### src/rtl/prio_force_reg_pkg.sv
// Shared types and helpers for the prioritised force register.
//   pf_state_t : IDLE / FORCED / RELEASE register states
//   idx_w()    : width of a request index, never less than one bit
package prio_force_pkg;

  typedef enum logic [1:0] {IDLE, FORCED, RELEASE} pf_state_t;

  function automatic int idx_w(input int n);
    return (n > 1) ? $clog2(n) : 1;
  endfunction

endpackage

### src/rtl/prio_force_reg_if.sv
// Request/response bundle for prio_force_reg.
//   master : drives force_req, d, en; observes q, forced, force_idx, force_events
//   slave  : the register side of the same signals
interface prio_force_reg_if #(
  parameter int WIDTH     = 2,
  parameter int NUM_FORCE = 3,
  parameter int CNT_W     = 8
);
  localparam int IW = prio_force_pkg::idx_w(NUM_FORCE);

  logic [NUM_FORCE-1:0] force_req;
  logic [WIDTH-1:0]     d;
  logic                 en;
  logic [WIDTH-1:0]     q;
  logic                 forced;
  logic [IW-1:0]        force_idx;
  logic [CNT_W-1:0]     force_events;

  modport master (output force_req, d, en,
                  input  q, forced, force_idx, force_events);
  modport slave  (input  force_req, d, en,
                  output q, forced, force_idx, force_events);
endinterface

### src/rtl/prio_force_reg_prio_enc_lsb.sv
// Lowest-index-first priority encoder (combinational).
//   req   : request vector, bit 0 wins
//   valid : any request set
//   idx   : index of the winning request (0 when none)
module prio_enc_lsb #(
  parameter int N  = 3,
  parameter int IW = prio_force_pkg::idx_w(N)
) (
  input  logic [N-1:0]  req,
  output logic          valid,
  output logic [IW-1:0] idx
);
  always_comb begin
    valid = |req;
    idx   = '0;
    // Scan downward so the lowest set bit is the last assignment.
    for (int i = N - 1; i >= 0; i--)
      if (req[i]) idx = IW'(i);
  end
endmodule

### src/rtl/prio_force_reg.sv
// Register with NUM_FORCE prioritised force sources, release hold-off and a
// saturating count of entries into FORCED.
//   clk, rst_n : rising-edge clock, async active-low reset
//   bus        : force_req/d/en in; q/forced/force_idx/force_events out
module prio_force_reg
  import prio_force_pkg::*;
#(
  parameter int                         WIDTH       = 2,
  parameter int                         NUM_FORCE   = 3,
  parameter logic [NUM_FORCE*WIDTH-1:0] FORCE_VALS  = {2'd0, 2'd1, 2'd2},
  parameter logic [WIDTH-1:0]           RESET_VAL   = '0,
  parameter int                         RELEASE_CYC = 2,
  parameter int                         CNT_W       = 8
) (
  input logic            clk,
  input logic            rst_n,
  prio_force_reg_if.slave bus
);
  localparam int IW = idx_w(NUM_FORCE);
  localparam int RW = (RELEASE_CYC > 0) ? $clog2(RELEASE_CYC + 1) : 1;
  localparam logic [RW-1:0] RCNT_INIT = RW'((RELEASE_CYC > 0) ? RELEASE_CYC - 1 : 0);

  pf_state_t        st, st_nxt;
  logic [WIDTH-1:0] q_r, q_nxt, fval;
  logic [IW-1:0]    idx_r, idx_nxt, w;
  logic [RW-1:0]    rcnt, rcnt_nxt;
  logic [CNT_W-1:0] evt;
  logic             evt_inc, any_force;

  prio_enc_lsb #(.N(NUM_FORCE), .IW(IW)) u_enc (
    .req   (bus.force_req),
    .valid (any_force),
    .idx   (w)
  );

  always_comb begin
    st_nxt   = st;
    q_nxt    = q_r;
    idx_nxt  = idx_r;
    rcnt_nxt = rcnt;
    evt_inc  = 1'b0;
    fval     = FORCE_VALS[int'(w)*WIDTH +: WIDTH];
    unique case (st)
      IDLE: begin
        if (any_force) begin
          q_nxt   = fval;
          idx_nxt = w;
          st_nxt  = FORCED;
          evt_inc = 1'b1;
        end else if (bus.en) begin
          q_nxt = bus.d;
        end
      end
      FORCED: begin
        // Pre-emption in either direction stays in FORCED without counting.
        if (any_force) begin
          q_nxt   = fval;
          idx_nxt = w;
        end else if (RELEASE_CYC == 0) begin
          st_nxt = IDLE;
          if (bus.en) q_nxt = bus.d;
        end else begin
          st_nxt   = RELEASE;
          rcnt_nxt = RCNT_INIT;
        end
      end
      RELEASE: begin
        if (any_force) begin
          q_nxt   = fval;
          idx_nxt = w;
          st_nxt  = FORCED;
          evt_inc = 1'b1;
        end else if (rcnt == '0) begin
          st_nxt = IDLE;
          if (bus.en) q_nxt = bus.d;
        end else begin
          rcnt_nxt = rcnt - 1'b1;
        end
      end
      default: st_nxt = IDLE;
    endcase
  end

  always_ff @(posedge clk or negedge rst_n) begin
    if (!rst_n) begin
      st    <= IDLE;
      q_r   <= RESET_VAL;
      idx_r <= '0;
      rcnt  <= '0;
      evt   <= '0;
    end else begin
      st    <= st_nxt;
      q_r   <= q_nxt;
      idx_r <= idx_nxt;
      rcnt  <= rcnt_nxt;
      if (evt_inc && evt != '1) evt <= evt + 1'b1;
    end
  end

  assign bus.q            = q_r;
  assign bus.forced       = (st != IDLE);
  assign bus.force_idx    = idx_r;
  assign bus.force_events = evt;
endmodule

### src/flat_wrapper.sv
// flat-port wrapper written by rule: the top's interface ports become plain ports
module prio_force_reg_flat import prio_force_pkg::*;
#(
  parameter int                         WIDTH       = 2,
  parameter int                         NUM_FORCE   = 3,
  parameter logic [NUM_FORCE*WIDTH-1:0] FORCE_VALS  = {2'd0, 2'd1, 2'd2},
  parameter logic [WIDTH-1:0]           RESET_VAL   = '0,
  parameter int                         RELEASE_CYC = 2,
  parameter int                         CNT_W       = 8
)
  (clk, rst_n, bus_force_req, bus_d, bus_en, bus_q, bus_forced, bus_force_idx, bus_force_events);
  prio_force_reg_if #(.WIDTH(WIDTH), .NUM_FORCE(NUM_FORCE), .CNT_W(CNT_W)) bus_i ();
  input logic clk;
  input logic rst_n;
  input wire logic [$bits(bus_i.force_req)-1:0] bus_force_req;
  input wire logic [$bits(bus_i.d)-1:0] bus_d;
  input wire logic [$bits(bus_i.en)-1:0] bus_en;
  output wire logic [$bits(bus_i.q)-1:0] bus_q;
  output wire logic [$bits(bus_i.forced)-1:0] bus_forced;
  output wire logic [$bits(bus_i.force_idx)-1:0] bus_force_idx;
  output wire logic [$bits(bus_i.force_events)-1:0] bus_force_events;
  assign bus_i.force_req = bus_force_req;
  assign bus_i.d = bus_d;
  assign bus_i.en = bus_en;
  assign bus_q = bus_i.q;
  assign bus_forced = bus_i.forced;
  assign bus_force_idx = bus_i.force_idx;
  assign bus_force_events = bus_i.force_events;
  prio_force_reg #(.WIDTH(WIDTH), .NUM_FORCE(NUM_FORCE), .FORCE_VALS(FORCE_VALS), .RESET_VAL(RESET_VAL), .RELEASE_CYC(RELEASE_CYC), .CNT_W(CNT_W)) u_core (.clk(clk), .rst_n(rst_n), .bus(bus_i));
endmodule
### config.mk
export PLATFORM = ihp-sg13g2
export DESIGN_NAME = prio_force_reg_flat
export DESIGN_NICKNAME = d
export VERILOG_FILES = /design/src/rtl/prio_force_reg_pkg.sv /design/src/rtl/prio_force_reg_if.sv /design/src/rtl/prio_force_reg_prio_enc_lsb.sv /design/src/rtl/prio_force_reg.sv /design/src/flat_wrapper.sv
export SDC_FILE = /design/constraint.sdc
export NUM_CORES = 1
export LEC_CHECK = 0
export BUFFER_PORTS_ARGS = -buffer_cell sg13g2_buf_2
export CAP_MARGIN = 20
export CORE_AREA = 20 20 83 86
export DETAILED_ROUTE_END_ITERATION = 10
export DIE_AREA = 0 0 103 106
export SYNTH_ARGS = -nofsm -noshare
export SYNTH_HDL_FRONTEND = slang
export SYNTH_SLANG_ARGS = --single-unit
### constraint.sdc
create_clock -name clk -period 1.3 [get_ports clk]
set_clock_uncertainty 0.05 [all_clocks]
set_input_delay 0.195 -clock clk [delete_from_list [all_inputs] [get_ports clk]]
set_output_delay 0.195 -clock clk [all_outputs]
set_load 0.02 [all_outputs]
==> results of run 1 <==
==> stage by stage <==
step | utilization | cell area [um^2] | std cells | hold WS, ps
6_report | 0.4654 | 1756 | 119 | 154.1
5_1_grt | 0.4654 | 1756 | 119 | 141.4
4_1_cts | 0.4654 | 1756 | 119 | 153.4
3_5_place_dp | 0.4534 | 1711 | 114 | 231.2
3_3_place_gp | 0.4534 | 1711 | 114 | 230.3
2_1_floorplan | - | 1508 | 90 | 213.9
==> report_power, final <==
group / internal (W) / switching [W] / total (W)
clock network: 0.0000759 / 0.000104 / 0.000180
logic: 0.000121 / 0.000143 / 0.000265
registers: 0.000780 / 0.0000787 / 0.000859
total: 0.000977 / 0.000326 / 0.00130
==> layer usage <==
layer,global-route usage,vias to the layer above
Metal1,-,382
Metal2,0.09885,297
Metal3,0.06090,15
Metal4,0,0
Metal5,0,-
==> final cells by class <==
| type | count | area [um^2] |
|---|---|---|
| repair buffers | 25 | 217.7 |
| flip-flops and latches | 16 | 783.8 |
| multi-input cells | 69 | 687.7 |
| clock buffers | 5 | 45.36 |
| fillers | 243 | 2018 |
| inverters | 4 | 21.77 |
==> registers in the layout, indices dropped and copies added, names as in the netlist <==
register and count:
u_core.bus.force_events 8, u_core.bus.force_idx 2, u_core.bus.q 2, u_core.rcnt 2, u_core.st 2
==> synth_stat cells, types with 2 or more instances <==
library cell	count
dfrbpq_1	16
nor2_1	10
nand2_1	9
a21oi_1	8
o21ai_1	8
nor2b_1	5
inv_1	4
or2_1	4
a22oi_1	3
and2_1	3
mux2_1	3
nand2b_1	2
nand4_1	2
nor3_2	2
==> worst paths after layout <==
kind / startpoint / end / cells past startpoint
max: u_core.st[0]$_DFFE_PN0P_ / u_core.bus.force_events[6]$_DFFE_PN0P_ / 5
min: bus_force_req[0] / u_core.bus.force_idx[0]$_DFFE_PN0P_ / 2
max reg2reg: u_core.st[0]$_DFFE_PN0P_ / u_core.bus.force_events[6]$_DFFE_PN0P_ / 5
min reg2reg: u_core.rcnt[1]$_DFFE_PN0P_ / u_core.rcnt[1]$_DFFE_PN0P_ / 1
max in group asynchronous: rst_n / u_core.rcnt[1]$_DFFE_PN0P_ / 2
min in group asynchronous: rst_n / u_core.bus.force_events[7]$_DFFE_PN0P_ / 2
==> worst max-delay path, stage by stage, from the launching register on <==
cell	delay, ps
dfrbpq_1	230
buf_1	130
nor4_2	230
nor2b_2	180
nor2_1	40
a21oi_1	60
==> kinds of logic after synthesis <==
group           synth area share
simple gates              0.2804
flops                     0.5199
buf+inv                  0.02407
mux                      0.04934
compound gates            0.1263
==> metrics, run 1 <==
Slew headroom 0.9084; DIE AREA 10920 um^2; area share of the largest cell type after synthesis 0.5199; Antenna diodes 0; leading area contributor after synthesis dfrbpq_1; share of cells above drive strength 1 0.2773; vias per std cell 5.832; Final Max Slew Viols 0; Hold Path Class input port to flop; Leakage 130.9 nW; Post-CTS Hold Fix Bufs 0; wl on Metal2 1.418 mm; Pwr Total 0.001303 W; TritonRoute pass-1 iters 4; top layer in use Metal4; Worst Path Arrival 1050 ps; DR vias 694; worst setup margin 261.0 ps; drt initial violations 53; WL final 2.679 mm; Tap Cells 0; most frequent cells in the layout buf_2, dfrbpq_1, nor2_1; Max Fclk 962.5 MHz; DR WL Metal3 1.196 mm; Bufs on Longest Clock Path 2; Post-CTS Setup Bufs 0; Mapped Cells 90; register bit total from synthesis 16; sequential area share after synthesis 0.5199; Post-Place Worst Slack 264.8 ps; GR Overflow Total 0; initial antenna violation count 0; most common cell after layout, fill and taps aside buf_2; ranking of synthesized cells by area dfrbpq_1, a21oi_1, nor2_1, o21ai_1, nand2_1; CP endpoint kind flop; reg2reg setup slack 260 ps; I/O Pins 21; Worst Max-Slew Pin Slew 229.8 ps; Total Neg Setup Slack 0 ps; main flop type after synthesis dfrbpq_1; placed wire-length estimate 2.172 mm; Initial Util 0.3995; first-pass GRT wire length 4.464 mm; htree depth 2; Routed WL per cell 22.51 um; Final nets 129; Die W 103 um; Worst EP required 1310 ps; setup repair after global routing missed its margin no; num rows 16; Final Critical Period 1039 ps; Cell Area, Synth 1508 um^2; final setup fails 0; worst ir drop on vdd 4.056 mV; DRT antenna net count 0; Net Count, Synth 98; final worst path period share 0.7992; Metal4 Wirelength 64 um; largest net degree at the start of global routing 9; yosys warns 1; root buffer cell buf_2; synthesized area per cell 16.75 um^2; CP Max Fanout 7; clk sinks 16; total power density per cell area 742.2 nW/um^2; Worst Setup Start Kind flop; CTS Buf Count 5; post-synth cell types 25; Synth-to-Final Area Change 16.49%; number of max-fanout violations in the final report 0; max cap viols 0; placer congestion estimate 0.5194; Tot GR Track Use 0.03853; crit path kind flop to flop; final hold violations 0; clk slew on worst S/H paths 50 ps; number of global-route vias before repair 770; latest clock arrival within the worst-skew pair 180 ps; outcome finished, final reports clean; post-CTS sizing 0; Core ar. 3774 um^2; Die Span Y 106 um; CTS tree built; residual DRC count 0; PortBufs 20
Power figures use the tool's default switching activity.
==> inputs of run 2 (changes only) <==
==> constraint.sdc (replaced) <==
create_clock -name clk -period 1 [get_ports clk]
set_clock_uncertainty 0.05 [all_clocks]
set_input_delay 0.15 -clock clk [delete_from_list [all_inputs] [get_ports clk]]
set_output_delay 0.15 -clock clk [all_outputs]
set_load 0.02 [all_outputs]
==> run 2 against run 1 <==
Sequential share of layout area shrank 1.8 points. Clock-buffer cell count is the same. Total power grew 33%. Cell count grew 7.6%. Hold slack lost 13 ps. Maximum frequency grew 9.4%. Largest power group unchanged.
==> metrics, run 2 (same netlist as run 1, synthesis figures left out) <==
outcome finished, final reports clean; CTS tree built; num rows 16; Largest register FFs 8; placer congestion estimate 0.5306; Min-Delay Startpoint bus_force_req[2]; Synth-to-Final Area Change 21.54%; share of cells above drive strength 1 0.2891; CTS Buf Count 5; final hold violations 0; placed inst area 1771 um^2; Tap Cells 0; number of max-fanout violations in the final report 0; Hold Path Stages 3; crit path kind flop to flop; GR Overflow Total 0; CP Max Fanout 3; Final nets 138; most frequent cells in the layout buf_2, dfrbpq_1, buf_1; first-pass GRT wire length 4.586 mm; Leakage 125.9 nW; wl on Metal2 1.417 mm; Post-Layout Cell Count 128; TritonRoute pass-1 iters 3; residual DRC count 0; vias per std cell 5.695; Initial Util 0.3995; Die Span Y 106 um; final worst path period share 0.9498; Core ar. 3774 um^2; Final Critical Period 949.8 ps; Tot GR Track Use 0.03882; Worst Setup Start Kind flop; Worst EP required 1010 ps; drt initial violations 61; WL final 2.686 mm; I/O Pins 21; DR WL Metal3 1.263 mm; root buffer cell buf_2; hold path endpoint u_core.bus.force_idx[1]$_DFFE_PN0P_; clk sinks 16; reg2reg setup slack 50 ps; Bufs on Longest Clock Path 2; Routed WL per cell 20.98 um; largest net degree at the start of global routing 9; PortBufs 20; CP endpoint kind flop; Worst Path Arrival 960 ps; Placed Cells 122; placed wire-length estimate 2.245 mm; Antenna diodes 0; DIE AREA 10920 um^2; DR vias 729; max cap viols 0; Final Max Slew Viols 0; setup repair after global routing missed its margin yes; RR Endpoint u_core.bus.force_events[4]$_DFFE_PN0P_; worst ir drop on vdd 6.019 mV; DRT antenna net count 0; htree depth 2; most common cell after layout, fill and taps aside buf_2; reg2reg start u_core.bus.force_events[3]$_DFFE_PN0P_; number of global-route vias before repair 771; final instance area 1833 um^2; total power density per cell area 948.7 nW/um^2; worst r2r path cells 4; top layer in use Metal4; Hold Path Class input port to flop; latest clock arrival within the worst-skew pair 180 ps; clk slew on worst S/H paths 50 ps; Metal4 Wirelength 5 um; Die W 103 um; initial antenna violation count 0; Max Fclk 1053 MHz; final setup fails 0; Slew headroom 0.9056; Worst Max-Slew Pin Slew 236.6 ps
## run 2: cell count changes in the layout (fill, tap and decap cells not counted)
cell,previous run,this run
buf_2,25,27
dfrbpq_1,16,15
buf_1,5,12
a21oi_1,8,7
a21oi_2,0,1
dfrbpq_2,0,1
## run 2: repair_timing
| item | CTS | global route |
|---|---|---|
| hold buffers | 0 | 0 |
| setup buffers | 0 | 1 |
| endpoints found under the setup margin | 0 | 5 |
| gates resized for setup | 0 | 2 |
## run 2: critical path: stages (launching register included)
cell      delay, ps
dfrbpq_1        190
nand2_1          90
nor4_2          200
buf_2           130
mux2_2          170
## run 2: layout make-up
| type | instances | area [um^2] |
|---|---|---|
| inverters | 4 | 21.77 |
| flip-flops and latches | 16 | 785.6 |
| clock buffers | 5 | 45.36 |
| repair buffers | 34 | 286.7 |
| multi-input cells | 69 | 693.1 |
| fillers | 240 | 1941 |
## run 2: how the worst max path moves through the flow
| stage | startpoint | to | slack, ps | depth (start not counted) |
|---|---|---|---|---|
| 2_1_floorplan | u_core.bus.force_events[0]$_DFFE_PN0P_ | u_core.bus.force_events[7]$_DFFE_PN0P_ | 10 | 4 |
| 3_3_place_gp | u_core.bus.force_events[0]$_DFFE_PN0P_ | u_core.bus.force_events[6]$_DFFE_PN0P_ | 60 | 5 |
| 3_5_place_dp | bus_force_req[1] | u_core.bus.q[0]$_DFFE_PN0P_ | 10 | 7 |
| 4_1_cts | u_core.bus.force_events[0]$_DFFE_PN0P_ | u_core.bus.force_events[6]$_DFFE_PN0P_ | 20 | 5 |
| 5_1_grt | u_core.st[1]$_DFFE_PN0P_ | u_core.rcnt[0]$_DFFE_PN0P_ | -0.5 | 5 |
| 6_report | u_core.bus.force_events[3]$_DFFE_PN0P_ | u_core.bus.force_events[4]$_DFFE_PN0P_ | 50 | 4 |
## run 2: layer usage
layer / vias up / track usage
Metal4: 0 / 0
Metal2: 325 / 0.09241
Metal1: 402 / -
Metal5: - / 0
Metal3: 2 / 0.06649
## run 2: through the flow
stage / utilization / hold slack [ps] / worst slack [ps] / power [W] / setup TNS, ps
2_1_floorplan: - / 181.8 / 12.34 / 0.001321 / 0
3_3_place_gp: 0.4692 / 229.5 / 63.01 / 0.001518 / 0
3_5_place_dp: 0.4692 / 234.5 / 13.75 / 0.001529 / 0
4_1_cts: 0.4813 / 132.1 / 24.32 / 0.001760 / 0
5_1_grt: 0.4856 / 124.7 / -0.5319 / 0.001836 / -0.5319
6_report: 0.4856 / 141.1 / 50.17 / 0.001739 / 0
## run 2: where the power goes
| part | switching, W | internal [W] |
|---|---|---|
| combinational | 0.000257 | 0.000190 |
| sequential | 0.0000451 | 0.00101 |
| clock | 0.000133 | 0.0000987 |
==> inputs of run 3 (changes only) <==
--- a/config.mk
+++ b/config.mk
@@ -10,6 +10,7 @@
 export CORE_AREA = 20 20 83 86
 export DETAILED_ROUTE_END_ITERATION = 10
 export DIE_AREA = 0 0 103 106
+export MAX_ROUTING_LAYER = Metal4
 export SYNTH_ARGS = -nofsm -noshare
 export SYNTH_HDL_FRONTEND = slang
 export SYNTH_SLANG_ARGS = --single-unit
==> run 3 against run 2 <==
Hold slack got worse by 0.67 ps. Maximum frequency fell by 0.63%. Utilization up 0.14 points. Sequential share of layout area decreased by 0.13 points. Total power about the same.
==> metrics, run 3 (same netlist as run 1, synthesis figures left out) <==
Final Critical Period 955.8 ps; CTS Buf Count 5; setup repair after global routing missed its margin yes; vias per std cell 5.736; Worst Path Arrival 960 ps; largest net degree at the start of global routing 9; Tot GR Track Use 0.05455; Filler Cells Inserted 239; Leakage 125.9 nW; first-pass GRT wire length 4.600 mm; Total Neg Setup Slack 0 ps; worst ir drop on vdd 6.020 mV; Synth-to-Final Area Change 21.90%; Hold Path Class input port to flop; latest clock arrival within the worst-skew pair 180 ps; max cap viols 0; outcome finished, final reports clean; Die Span Y 106 um; final hold violations 0; clk sinks 16; Antenna diodes 0; TritonRoute pass-1 iters 2; DIE AREA 10920 um^2; PortBufs 20; Core ar. 3774 um^2; total power density per cell area 946.1 nW/um^2; DR vias 740; placed wire-length estimate 2.245 mm; Post-Layout Cell Count 129; Final Max Slew Viols 0; Initial Util 0.3995; Worst Max-Slew Pin Slew 236.2 ps; Slew headroom 0.9058; CP Max Fanout 4; placer congestion estimate 0.6637; residual DRC count 0; Post-CTS Hold Fix Bufs 0; final instance area 1838 um^2; final setup fails 0; Max Fclk 1046 MHz; I/O Pins 21; DRT antenna net count 0; Placed Cells 122; Bufs on Longest Clock Path 2; num rows 16; Tap Cells 0; Largest register FFs 8; number of global-route vias before repair 774; htree depth 2; final worst path period share 0.9558; Die W 103 um; most common cell after layout, fill and taps aside buf_2; most frequent cells in the layout buf_2, dfrbpq_1, buf_1; drt initial violations 53; WL final 2.705 mm; Final nets 139; GR Overflow Total 0; root buffer cell buf_2; placed inst area 1771 um^2; initial antenna violation count 0; number of max-fanout violations in the final report 0; Worst Setup Start Kind flop; clk slew on worst S/H paths 50 ps; crit path kind flop to flop; Routed WL per cell 20.97 um; CTS tree built; Worst EP required 1010 ps; share of cells above drive strength 1 0.2791; CP endpoint kind flop
-- run 3: where the power goes --
| part | total, W | switching, W | internal, W |
|---|---|---|---|
| logic | 0.000448 | 0.000258 | 0.000190 |
| registers | 0.00106 | 0.0000457 | 0.00101 |
| clock network | 0.000231 | 0.000132 | 0.0000987 |
-- run 3: critical path, stage by stage, from the launching register on --
cell and delay (ps):
dfrbpq_1 190, nand2_1 90, nor4_2 220, nor2b_2 180, nor2_1 50, a21oi_1 60
-- run 3: what timing repair did --
item / in CTS / in global routing
setup endpoints to repair: 0 / 6
gates resized for setup: 0 / 2
setup buffers: 0 / 2
-- run 3: cell type report --
class                           instances  area [um^2]  share of cell area
Clock buffer                            5        45.36             0.02468
Inverter                                4        21.77             0.01185
Multi-Input combinational cell         69        693.1              0.3771
Sequential cell                        16        785.6              0.4274
Timing Repair Buffer                   35        292.1              0.1589
-- run 3: stage by stage --
step	power, W	setup WS (ps)	hold slack [ps]	util
3_3_place_gp	0.001518	63.01	229.5	0.4692
5_1_grt	0.001838	-9.313	124.7	0.4870
4_1_cts	0.001760	24.32	132.1	0.4813
2_1_floorplan	0.001321	12.34	181.8	-
6_report	0.001739	44.17	140.4	0.4870
3_5_place_dp	0.001529	13.75	234.5	0.4692
-- run 3: final timing paths --
| path | start | endpoint | slack, ps | cells past startpoint |
|---|---|---|---|---|
| setup / recovery | u_core.bus.force_events[3]$_DFFE_PN0P_ | u_core.bus.force_events[6]$_DFFE_PN0P_ | 40 | 5 |
| hold reg to reg | u_core.rcnt[1]$_DFFE_PN0P_ | u_core.rcnt[1]$_DFFE_PN0P_ | 240 | 1 |
| hold / removal | bus_force_req[2] | u_core.bus.force_idx[1]$_DFFE_PN0P_ | 140 | 3 |
| min in group asynchronous | rst_n | u_core.bus.force_events[6]$_DFFE_PN0P_ | 330 | 2 |
| max in group asynchronous | rst_n | u_core.rcnt[0]$_DFFE_PN0P_ | 530 | 2 |
| setup reg to reg | u_core.bus.force_events[3]$_DFFE_PN0P_ | u_core.bus.force_events[6]$_DFFE_PN0P_ | 40 | 5 |
-- run 3: metal layers --
metal	global-route usage	wire [um]	vias to the layer above
Metal5	-	0	-
Metal4	0	8	0
Metal1	-	-	403
Metal3	0.06649	1260	4
Metal2	0.09241	1435	333
